$ cat config.mk
export PLATFORM = ihp-sg13g2
export DESIGN_NAME = serial_adder
export DESIGN_NICKNAME = d
export VERILOG_FILES = /design/src/rtl/serial_adder.sv
export SDC_FILE = /design/constraint.sdc
export NUM_CORES = 1
export LEC_CHECK = 0
export BUFFER_PORTS_ARGS = -buffer_cell sg13g2_buf_2
export CAP_MARGIN = 20
export CORE_MARGIN = 25
export CORE_UTILIZATION = 41
export CTS_BUF_LIST = sg13g2_buf_4 sg13g2_buf_8
export DETAILED_ROUTE_END_ITERATION = 16
export GPL_TIMING_DRIVEN = 0
export HOLD_SLACK_MARGIN = 0.15
export PLACE_DENSITY = 0.63
export SLEW_MARGIN = 15
export SYNTH_ARGS = -nofsm -noshare
export SYNTH_HDL_FRONTEND = slang
export SYNTH_SLANG_ARGS = --single-unit
$ cat constraint.sdc
create_clock -name clk -period 1.9 [get_ports clk]
set_clock_uncertainty 0.1 [all_clocks]
set_input_delay 0.19 -clock clk [delete_from_list [all_inputs] [get_ports clk]]
set_output_delay 0.19 -clock clk [all_outputs]
set_load 0.05 [all_outputs]
$ cat src/rtl/serial_adder.sv
// -----------------------------------------------------------------------------
// serial_adder
//
// Bit-serial adder that adds two WIDTH-bit operands LSB first, one bit per
// clock edge. The operation is controlled by a three-state FSM:
//   IDLE  -> SHIFT  -> DONE -> IDLE
//
// A request accepted at edge k takes WIDTH bit-edges (k+1..k+WIDTH). The
// result is published at edge k+WIDTH, as the FSM enters DONE. S and Cout
// change only at that moment, so a partial sum is never visible on S.
//
// Optional feature, macro SERIAL_ADDER_SUB_EN:
//   This macro adds the Sub input. With Sub=1 the block computes
//   A - B - Cin and reports a borrow on Cout. Timing is the same as for an
//   add. Without the macro the block is add-only and has no Sub port.
//
// Parameters:
//   WIDTH  operand/result width in bits (>= 2)
//
// Ports:
//   clk    rising-edge clock
//   rst_n  asynchronous active-low reset
//   start  begin an operation; honoured only in IDLE
//   A, B   operands, sampled when start is accepted
//   Cin    carry-in (borrow-in when subtracting), sampled with start
//   Sub    (SERIAL_ADDER_SUB_EN only) 1 = subtract, sampled with start
//   busy   high while in SHIFT
//   done   one-cycle pulse while in DONE; S/Cout hold a new result
//   S      registered result
//   Cout   registered carry-out (borrow-out when subtracting)
// -----------------------------------------------------------------------------
module serial_adder #(
  parameter int WIDTH = 8
) (
  input  logic             clk,
  input  logic             rst_n,
  input  logic             start,
  input  logic [WIDTH-1:0] A,
  input  logic [WIDTH-1:0] B,
  input  logic             Cin,
`ifdef SERIAL_ADDER_SUB_EN
  input  logic             Sub,
`endif
  output logic             busy,
  output logic             done,
  output logic [WIDTH-1:0] S,
  output logic             Cout
);

  localparam int CW = (WIDTH > 2) ? $clog2(WIDTH) : 1;
  localparam logic [CW-1:0] LAST_BIT = CW'(WIDTH - 1);

  typedef enum logic [1:0] {
    IDLE  = 2'd0,
    SHIFT = 2'd1,
    DONE  = 2'd2
  } state_t;

  state_t            state_reg;
  logic [WIDTH-1:0]  a_reg;
  logic [WIDTH-1:0]  b_reg;
  logic              carry_reg;
  logic [WIDTH-1:0]  sum_reg;
  logic [CW-1:0]     cnt_reg;
  logic [WIDTH-1:0]  s_reg;
  logic              cout_reg;
`ifdef SERIAL_ADDER_SUB_EN
  logic              sub_reg;
`endif

  // Bit-slice full adder and operand-load muxing
  logic             sum_bit;
  logic             carry_next;
  logic [WIDTH-1:0] b_load;
  logic             c_load;
  logic             cout_final;

  always_comb begin
    sum_bit    = a_reg[0] ^ b_reg[0] ^ carry_reg;
    carry_next = (a_reg[0] & b_reg[0]) | (a_reg[0] & carry_reg) |
                 (b_reg[0] & carry_reg);
`ifdef SERIAL_ADDER_SUB_EN
    // The block subtracts as A + ~B + ~Cin. That equals A - B - Cin + 2^WIDTH.
    // The final carry is then the inverse of the borrow.
    b_load     = Sub ? ~B : B;
    c_load     = Sub ? ~Cin : Cin;
    cout_final = sub_reg ? ~carry_next : carry_next;
`else
    b_load     = B;
    c_load     = Cin;
    cout_final = carry_next;
`endif
  end

  always_ff @(posedge clk or negedge rst_n) begin
    if (!rst_n) begin
      state_reg <= IDLE;
      a_reg     <= '0;
      b_reg     <= '0;
      carry_reg <= 1'b0;
      sum_reg   <= '0;
      cnt_reg   <= '0;
      s_reg     <= '0;
      cout_reg  <= 1'b0;
`ifdef SERIAL_ADDER_SUB_EN
      sub_reg   <= 1'b0;
`endif
    end else begin
      unique case (state_reg)
        IDLE: begin
          if (start) begin
            a_reg     <= A;
            b_reg     <= b_load;
            carry_reg <= c_load;
            sum_reg   <= '0;
            cnt_reg   <= '0;
`ifdef SERIAL_ADDER_SUB_EN
            sub_reg   <= Sub;
`endif
            state_reg <= SHIFT;
          end
        end
        SHIFT: begin
          a_reg     <= a_reg >> 1;
          b_reg     <= b_reg >> 1;
          carry_reg <= carry_next;
          sum_reg   <= {sum_bit, sum_reg[WIDTH-1:1]};
          cnt_reg   <= cnt_reg + CW'(1);
          if (cnt_reg == LAST_BIT) begin
            // Publish the last bit directly. It does not pass through
            // sum_reg first, so S updates on the same edge that enters DONE.
            s_reg     <= {sum_bit, sum_reg[WIDTH-1:1]};
            cout_reg  <= cout_final;
            state_reg <= DONE;
          end
        end
        DONE: begin
          state_reg <= IDLE;
        end
        default: begin
          state_reg <= IDLE;
        end
      endcase
    end
  end

  // Decoded from the state register only, so no input can glitch them
  assign busy = (state_reg == SHIFT);
  assign done = (state_reg == DONE);
  assign S    = s_reg;
  assign Cout = cout_reg;

endmodule

==> results.toml, run 1 <==
[routing]
postRouteWirelength_mm = 5.44
metal2Wirelength_mm = 3.30
drt_pass1_iterations = 3
dr_wl_metal3_mm = 2.12
drc = 0
wl_metal4_um = 17
drtAntennaViolNets = 0
vias = 1162
top_layer = "Metal4"
drt-wirelength-per-cell_um = 27.3
via_per_inst = 5.84
drtIter0Drc = 64

[synthesis]
synth.largest_area_cell = "dfrbpq_1"
syn_nets = 151
synth_compound_area_share_pct = 7.13
synth_area_leaders = "dfrbpq_1, mux2_1, a22oi_1"
synth_comb_area_leader = "multiplexers"
syn_area_per_cell_um2 = 23.3
yosys-mux-area-fraction_pct = 22.0
yosys.area_share.simple_pct = 3.75
synth_cell_type_count = 21
seq_area_frac_synth_pct = 61.0
yosys_most_used_dff = "dfrbpq_1"
synthCells = 131
synth_top_area_share_pct = 61.0
synth-xor-area-share_pct = 0.952
synth_warnings = 1
synth_area_um2 = 3050
synth-seq-cells = 38

[sta]
drv_fanout = 0
finalSetupViolCount = 0
worst_pin_slew_ns = 0.258
maxSlewHeadroom_pct = 89.7
hold_viol_final = 0
fin_crit_ns = 1.50
min_period_over_period_pct = 79.0
rsz0062_at_grt = "no"
slew_viol_final = 0
tns_ns = 0
clock.fmax_mhz = 667
finalWorstSetupSlack_ns = 0.400

[worst_setup_path]
worstSetupPathType = "reg -> reg"
critPathSlowestCell = "dfrbpq_1"
crit_path_end_kind = "flop"
crit_path_start_kind = "flop"
path_cells = "o21ai_1 > buf_2 > buf_1 > buf_2 > buf_1 > mux2_1"
cp.arrival_ns = 1.51
worst_path_largest_cell_delay_ns = 0.26
path_max_fanout = 8
crit_required_ns = 1.91

[clocking]
cts_max_path_buffers = 2
post-cts-setup-buffers = 0
clk_latency_ns = 0.22
cts_resized = 0
path_clk_slew_ns = 0.04
cts_root_buffer = "buf_4"
h-tree-depth = 3
cts_tree = "built"
cts_buffers = 9
clkSinkCount = 38

[finish]
layout.nets = 219
final_cell_mix = "dfrbpq_1, mux2_1, buf_2"
diodes = 0
area_growth_syn_to_layout_pct = 24.4
final_common_cell = "dfrbpq_1"
drive_gt1_share_pct = 23.1

[die]
row_count = 22
start_util_pct = 42.9
tap_cells = 0
die-area_um2 = 18600
die-height_um = 136
core_region_area_um2 = 7110
io_pins = 31
fp.dieW_um = 136

[global_routing]
grt_max_degree = 9
grt_pass1_vias = 1276
antenna_found_initial = 0
grt_use_total_pct = 4.30
grt_pass1_wl_mm = 8.62
grt-ovfl-total = 0

[pwr]
power.leakage_nw = 230
power.density_nw_per_um2 = 793
ir_drop_mv = 2.99

[min_path]
hp-class = "in -> reg"

[flow_run]
cap_viol_max_count = 0

[placement]
dp_hpwl_mm = 4.05
place_ws_ns = 0.419
port_buffers = 30
place.gp.congestion = 0.441

[status]
status = "complete, no violations"
## logic make-up (layout without fill, tap and decap cells)
kind of cell | count (synthesis) | in the layout
flip-flops | 38 | 38
XOR/XNOR | 2 | 2
multiplexers | 37 | 37
AO/OA/AOI/OAI | 21 | 21
buffers and inverters | 20 | 88
AND/OR/NAND/NOR | 13 | 13
## report_power, final
group | internal [mW] | switching, mW | total, mW
Combinational | 0.492 | 0.456 | 0.948
Clock | 0.177 | 0.182 | 0.358
Sequential | 1.55 | 0.154 | 1.71
## Yosys cell counts (2+ instances only)
cell type  number
xnor2_1         2
buf_1           2
nand4_1         2
buf_2           3
a22oi_1        10
dfrbpq_1       38
nand2_1         4
o21ai_1         8
mux2_1         37
nor2_1          3
inv_1          12
## critical path: cells and delay by family (launching register included)
kind	cells	cell delay [ns]
buf+inv	4	0.68
flops	1	0.26
mux	1	0.22
compound gates	1	0.13
## area by class of cell
type	instances	area, µm²
Sequential cell	38	1860
Fill cell	395	3310
Timing Repair Buffer	57	604
Multi-Input combinational cell	73	1030
Buffer	7	79.8
Clock buffer	9	131
Clock inverter	2	10.9
Inverter	13	76.2
## what timing repair did
action / in CTS / in global routing
setup endpoints to repair: 0 / 0
hold buffers: 14 / 1
hold endpoints to repair: 14 / 1
## path summary, 6_finish.rpt
check | from | end | slack (ns) | depth (start not counted)
setup / recovery | state_reg[0]$_DFFE_PN0P_ | b_reg[5]$_DFFE_PN0P_ | 0.40 | 6
min in group asynchronous | rst_n | b_reg[0]$_DFFE_PN0P_ | 0.43 | 2
setup reg to reg | state_reg[0]$_DFFE_PN0P_ | b_reg[5]$_DFFE_PN0P_ | 0.40 | 6
hold reg to reg | Cout$_DFFE_PN0P_ | Cout$_DFFE_PN0P_ | 0.19 | 2
max in group asynchronous | rst_n | a_reg[0]$_DFFE_PN0P_ | 0.69 | 4
hold / removal | B[4] | b_reg[4]$_DFFE_PN0P_ | 0.15 | 3
## stage by stage
| step | hold slack (ns) | cell area, µm² | std cells | total power, mW | utilization [%] |
|---|---|---|---|---|---|
| after detailed placement | 0.184 | 3410 | 173 | 2.65 | 48.0 |
| after floorplan | 0.178 | 3050 | 131 | 2.39 | - |
| final | 0.153 | 3800 | 199 | 3.01 | 53.4 |
| after global placement | 0.173 | 3320 | 161 | 2.58 | 46.8 |
| after CTS | 0.150 | 3780 | 198 | 3.03 | 53.2 |
| after global routing | 0.162 | 3800 | 199 | 3.17 | 53.4 |
## layer usage
layer   up-vias  global-route usage, %
Metal1      632                      -
Metal2      522                   11.8
Metal3        8                   6.10
Metal4        0                      0
Metal5        -                      0
Note: power is estimated with default switching activity, not from simulation.
==> run 2, diff against run 1 <==
clock period = 1.5 ns   (was 1.9 ns; I/O delays follow)
==> results.toml, run 2 (synthesized netlist as in run 1, its figures left out) <==
[status]
status = "complete, no violations"

[finish]
fin_area_um2 = 3880
seq_area_um2 = 1860
utilization_pct = 54.7
drive_gt1_share_pct = 24.5
final_common_cell = "dfrbpq_1"
diodes = 0
area_growth_syn_to_layout_pct = 27.4
instances_no_fill = 204
multi_input_area_um2 = 1030
num-fill-cells = 393
final_cell_mix = "dfrbpq_1, buf_2, mux2_1"
layout.nets = 224

[pwr]
power_mw = 3.84
ir_drop_mv = 3.77
clockPowerShare_pct = 11.9
power.density_nw_per_um2 = 988
power_switching_mw = 1.01
power.leakage_nw = 225
p_sw_share_pct = 26.2
internal_power_mw = 2.83
seqPwrFrac_pct = 56.3
p_comb_share_pct = 31.8

[clocking]
cts_max_path_buffers = 2
clk_latency_ns = 0.22
cts_buffers = 9
post-cts-setup-buffers = 0
cts_root_buffer = "buf_4"
path_clk_slew_ns = 0.04
cts_tree = "built"
clkSinkCount = 38
h-tree-depth = 3

[sta]
min_period_over_period_pct = 88.4
clock.fmax_mhz = 754
worst_pin_slew_ns = 0.249
maxSlewHeadroom_pct = 90.1
drv_fanout = 0
hold_ws_ns = 0.179
fin_crit_ns = 1.33
tns_ns = 0
slew_viol_final = 0
rsz0062_at_grt = "no"
hold_viol_final = 0
finalSetupViolCount = 0
finalWorstSetupSlack_ns = 0.174

[routing]
drc = 0
drtIter0Drc = 56
vias = 1200
wl_metal4_um = 33
drtAntennaViolNets = 0
drt-wirelength-per-cell_um = 27.1
metal2Wirelength_mm = 3.35
dr_wl_metal3_mm = 2.14
drt_pass1_iterations = 3
postRouteWirelength_mm = 5.53
via_per_inst = 5.88

[worst_setup_path]
critPathSlowestCell = "dfrbpq_1"
crit_path_start_kind = "flop"
cp.arrival_ns = 1.33
path_max_fanout = 8
crit_required_ns = 1.51
path_buf_inv = 4
cp_common_cell = "buf_2"
worst_path_largest_cell_delay_ns = 0.26
crit_path_end_kind = "flop"
path_cells = "o21ai_1 > buf_2 > buf_2 > buf_2 > buf_2 > mux2_1"
worstSetupPathType = "reg -> reg"
path_delay_family = "buffers and inverters"

[placement]
place_area_um2 = 3410
place.gp.congestion = 0.441
dp_hpwl_mm = 4.05
place_ws_ns = 0.0191
dp_cells = 173
port_buffers = 30

[die]
fp.dieW_um = 136
core_region_area_um2 = 7110
io_pins = 31
start_util_pct = 42.9
die-area_um2 = 18600
row_count = 22
die-height_um = 136
tap_cells = 0

[global_routing]
grt_max_degree = 9
grt_use_total_pct = 4.38
grt_pass1_vias = 1311
antenna_found_initial = 0
grt_pass1_wl_mm = 8.77
grt-ovfl-total = 0

[flow_run]
cap_viol_max_count = 0

[min_path]
hp-class = "in -> reg"
==> run 2: cell count changes in the layout (fill, tap and decap cells not counted), sizes merged <==
cell         before  now
dlygate4sd3      15   20
==> run 2: worst register-to-register path: stages (launching register included) <==
cell and delay [ns]:
dfrbpq_1 0.26, o21ai_1 0.13, buf_2 0.11, buf_2 0.13, buf_2 0.12, buf_2 0.16
mux2_1 0.20
==> run 2: power groups by stage <==
stage                     Clock [mW]  Sequential, mW  Combinational [mW]
after global placement             0            2.15                1.12
final                          0.457            2.16                1.22
after global routing           0.504            2.20                1.33
after detailed placement           0            2.17                1.18
after CTS                      0.469            2.16                1.23
after floorplan                    0            2.29               0.740
==> run 2: area by class of cell <==
cell class / instances / share of cell area, %
buffer: 7 / 2.06
multi-input combinational: 73 / 26.6
inverter: 13 / 1.96
clock buffer: 9 / 3.36
timing repair buffer: 62 / 17.8
clock inverter: 2 / 0.280
sequential: 38 / 47.9
==> run 2: repair_timing <==
action,4_1_cts,5_1_grt
hold buffers,20,0
endpoints found under the setup margin,0,15
resized for setup,0,4
endpoints found under the hold margin,19,0
==> run 2: layer usage <==
| layer | track usage [%] | part of all wire (%) |
|---|---|---|
| Metal5 | 0 | 0 |
| Metal4 | 0 | 0.60 |
| Metal3 | 6.22 | 39 |
| Metal2 | 12.0 | 61 |
==> run 2: worst paths after layout <==
| check | start | endpoint | slack [ns] | cells past startpoint |
|---|---|---|---|---|
| worst max-delay path | state_reg[0]$_DFFE_PN0P_ | b_reg[5]$_DFFE_PN0P_ | 0.17 | 6 |
| worst min-delay path | start | b_reg[0]$_DFFE_PN0P_ | 0.18 | 4 |
| worst max register to register | state_reg[0]$_DFFE_PN0P_ | b_reg[5]$_DFFE_PN0P_ | 0.17 | 6 |
| worst min register to register | Cout$_DFFE_PN0P_ | Cout$_DFFE_PN0P_ | 0.19 | 2 |
| max in group asynchronous | rst_n | a_reg[3]$_DFFE_PN0P_ | 0.32 | 4 |
| min in group asynchronous | rst_n | b_reg[0]$_DFFE_PN0P_ | 0.39 | 2 |
==> run 3, diff against run 2 <==
CORE_ASPECT_RATIO = 0.7   (was default)
SLEW_MARGIN = 10   (was 15)
==> results.toml, run 3 (synthesized netlist as in run 1, its figures left out) <==
[status]
status = "complete, no violations"

[die]
die-area_um2 = 18700
tap_cells = 0
io_pins = 31
start_util_pct = 43.8
row_count = 18
fp.dieW_um = 153
die-height_um = 122
core_region_area_um2 = 6960

[placement]
dp_hpwl_mm = 4.23
place_area_um2 = 3420
place_ws_ns = -0.0255
place.gp.congestion = 0.489
port_buffers = 30

[clocking]
cts_root_buffer = "buf_4"
post-cts-setup-buffers = 0
path_clk_slew_ns = 0.04
h-tree-depth = 3
clk_latency_ns = 0.22
cts_max_path_buffers = 2
clkSinkCount = 38
cts_tree = "built"
cts_buffers = 9

[pwr]
power.density_nw_per_um2 = 982
p_comb_share_pct = 31.8
internal_power_mw = 2.83
power_mw = 3.82
power.leakage_nw = 217
power_switching_mw = 0.990
ir_drop_mv = 7.70
p_sw_share_pct = 25.9
seqPwrFrac_pct = 56.4
clockPowerShare_pct = 11.8

[sta]
finalSetupViolCount = 0
drv_fanout = 0
maxSlewHeadroom_pct = 90.4
rsz0062_at_grt = "no"
min_period_over_period_pct = 92.6
tns_ns = 0
worst_pin_slew_ns = 0.241
slew_viol_final = 0
fin_crit_ns = 1.39
finalWorstSetupSlack_ns = 0.111
hold_ws_ns = 0.187
hold_viol_final = 0
clock.fmax_mhz = 720

[finish]
drive_gt1_share_pct = 23.9
diodes = 0
num-fill-cells = 373
layout.nets = 225
final_cell_mix = "dfrbpq_1, mux2_1, buf_2"
multi_input_area_um2 = 1030
fin_area_um2 = 3890
area_growth_syn_to_layout_pct = 27.5
seq_area_um2 = 1860

[routing]
postRouteWirelength_mm = 5.49
wl_metal4_um = 25
drtIter0Drc = 59
vias = 1168
dr_wl_metal3_mm = 2.27
drt-wirelength-per-cell_um = 26.8
drt_pass1_iterations = 4
drc = 0
via_per_inst = 5.70
metal2Wirelength_mm = 3.19
drtAntennaViolNets = 0

[worst_setup_path]
crit_path_end_kind = "flop"
cp.arrival_ns = 1.40
worstSetupPathType = "reg -> reg"
crit_path_start_kind = "flop"
path_max_fanout = 8
crit_required_ns = 1.51

[global_routing]
grt-ovfl-total = 0
grt_max_degree = 9
grt_pass1_wl_mm = 8.94
grt_pass1_vias = 1321
antenna_found_initial = 0
grt_use_total_pct = 4.40

[min_path]
hp-class = "reg -> reg"

[flow_run]
cap_viol_max_count = 0
-- run 3: final timing paths --
check,depth (start not counted),slack [ns],endpoint,from
hold reg to reg,2,0.19,Cout$_DFFE_PN0P_,Cout$_DFFE_PN0P_
hold / removal,2,0.19,Cout$_DFFE_PN0P_,Cout$_DFFE_PN0P_
setup / recovery,7,0.11,S[2]$_DFFE_PN0P_,state_reg[1]$_DFFE_PN0P_
setup reg to reg,7,0.11,S[2]$_DFFE_PN0P_,state_reg[1]$_DFFE_PN0P_
max in group asynchronous,5,0.35,a_reg[1]$_DFFE_PN0P_,rst_n
min in group asynchronous,3,0.50,sum_reg[3]$_DFFE_PN0P_,rst_n
-- run 3: cell type report --
| cell class | count | share of cell area, % |
|---|---|---|
| Clock buffer | 9 | 3.36 |
| Timing Repair Buffer | 63 | 17.9 |
| Buffer | 7 | 2.05 |
| Clock inverter | 2 | 0.280 |
| Inverter | 13 | 1.96 |
| Sequential cell | 38 | 47.9 |
| Multi-Input combinational cell | 73 | 26.5 |
-- run 3: power groups by stage --
stage | clock, mW | sequential, mW | combinational [mW]
after detailed placement | 0 | 2.18 | 1.19
final | 0.450 | 2.16 | 1.22
after global placement | 0 | 2.16 | 1.12
after CTS | 0.460 | 2.16 | 1.23
after global routing | 0.497 | 2.20 | 1.34
after floorplan | 0 | 2.29 | 0.740
-- run 3: worst max-delay path: stages, from the launching register on --
cell and delay [ns]:
dfrbpq_1 0.23, nand2b_2 0.13, buf_8 0.10, inv_4 0.03
nand4_1 0.19, buf_4 0.14, buf_1 0.18, mux2_1 0.18
-- run 3: through the flow --
step | std cells | util (%)
after global placement | 161 | 47.8
after global routing | 205 | 55.9
after CTS | 205 | 55.9
after detailed placement | 174 | 49.1
after floorplan | 131 | -
final | 205 | 55.9
-- run 3: repair_timing --
item                                   CTS  global route
setup endpoints to repair                7            20
gates resized for setup                  1             2
hold buffers                            20             0
endpoints found under the hold margin   18             0
-- run 3: per-layer routing --
layer | global-route usage, % | up-vias | part of all wire [%]
Metal5 | 0 | - | 0
Metal2 | 12.1 | 525 | 58
Metal1 | - | 638 | -
Metal3 | 6.34 | 5 | 41
Metal4 | 0 | 0 | 0.46
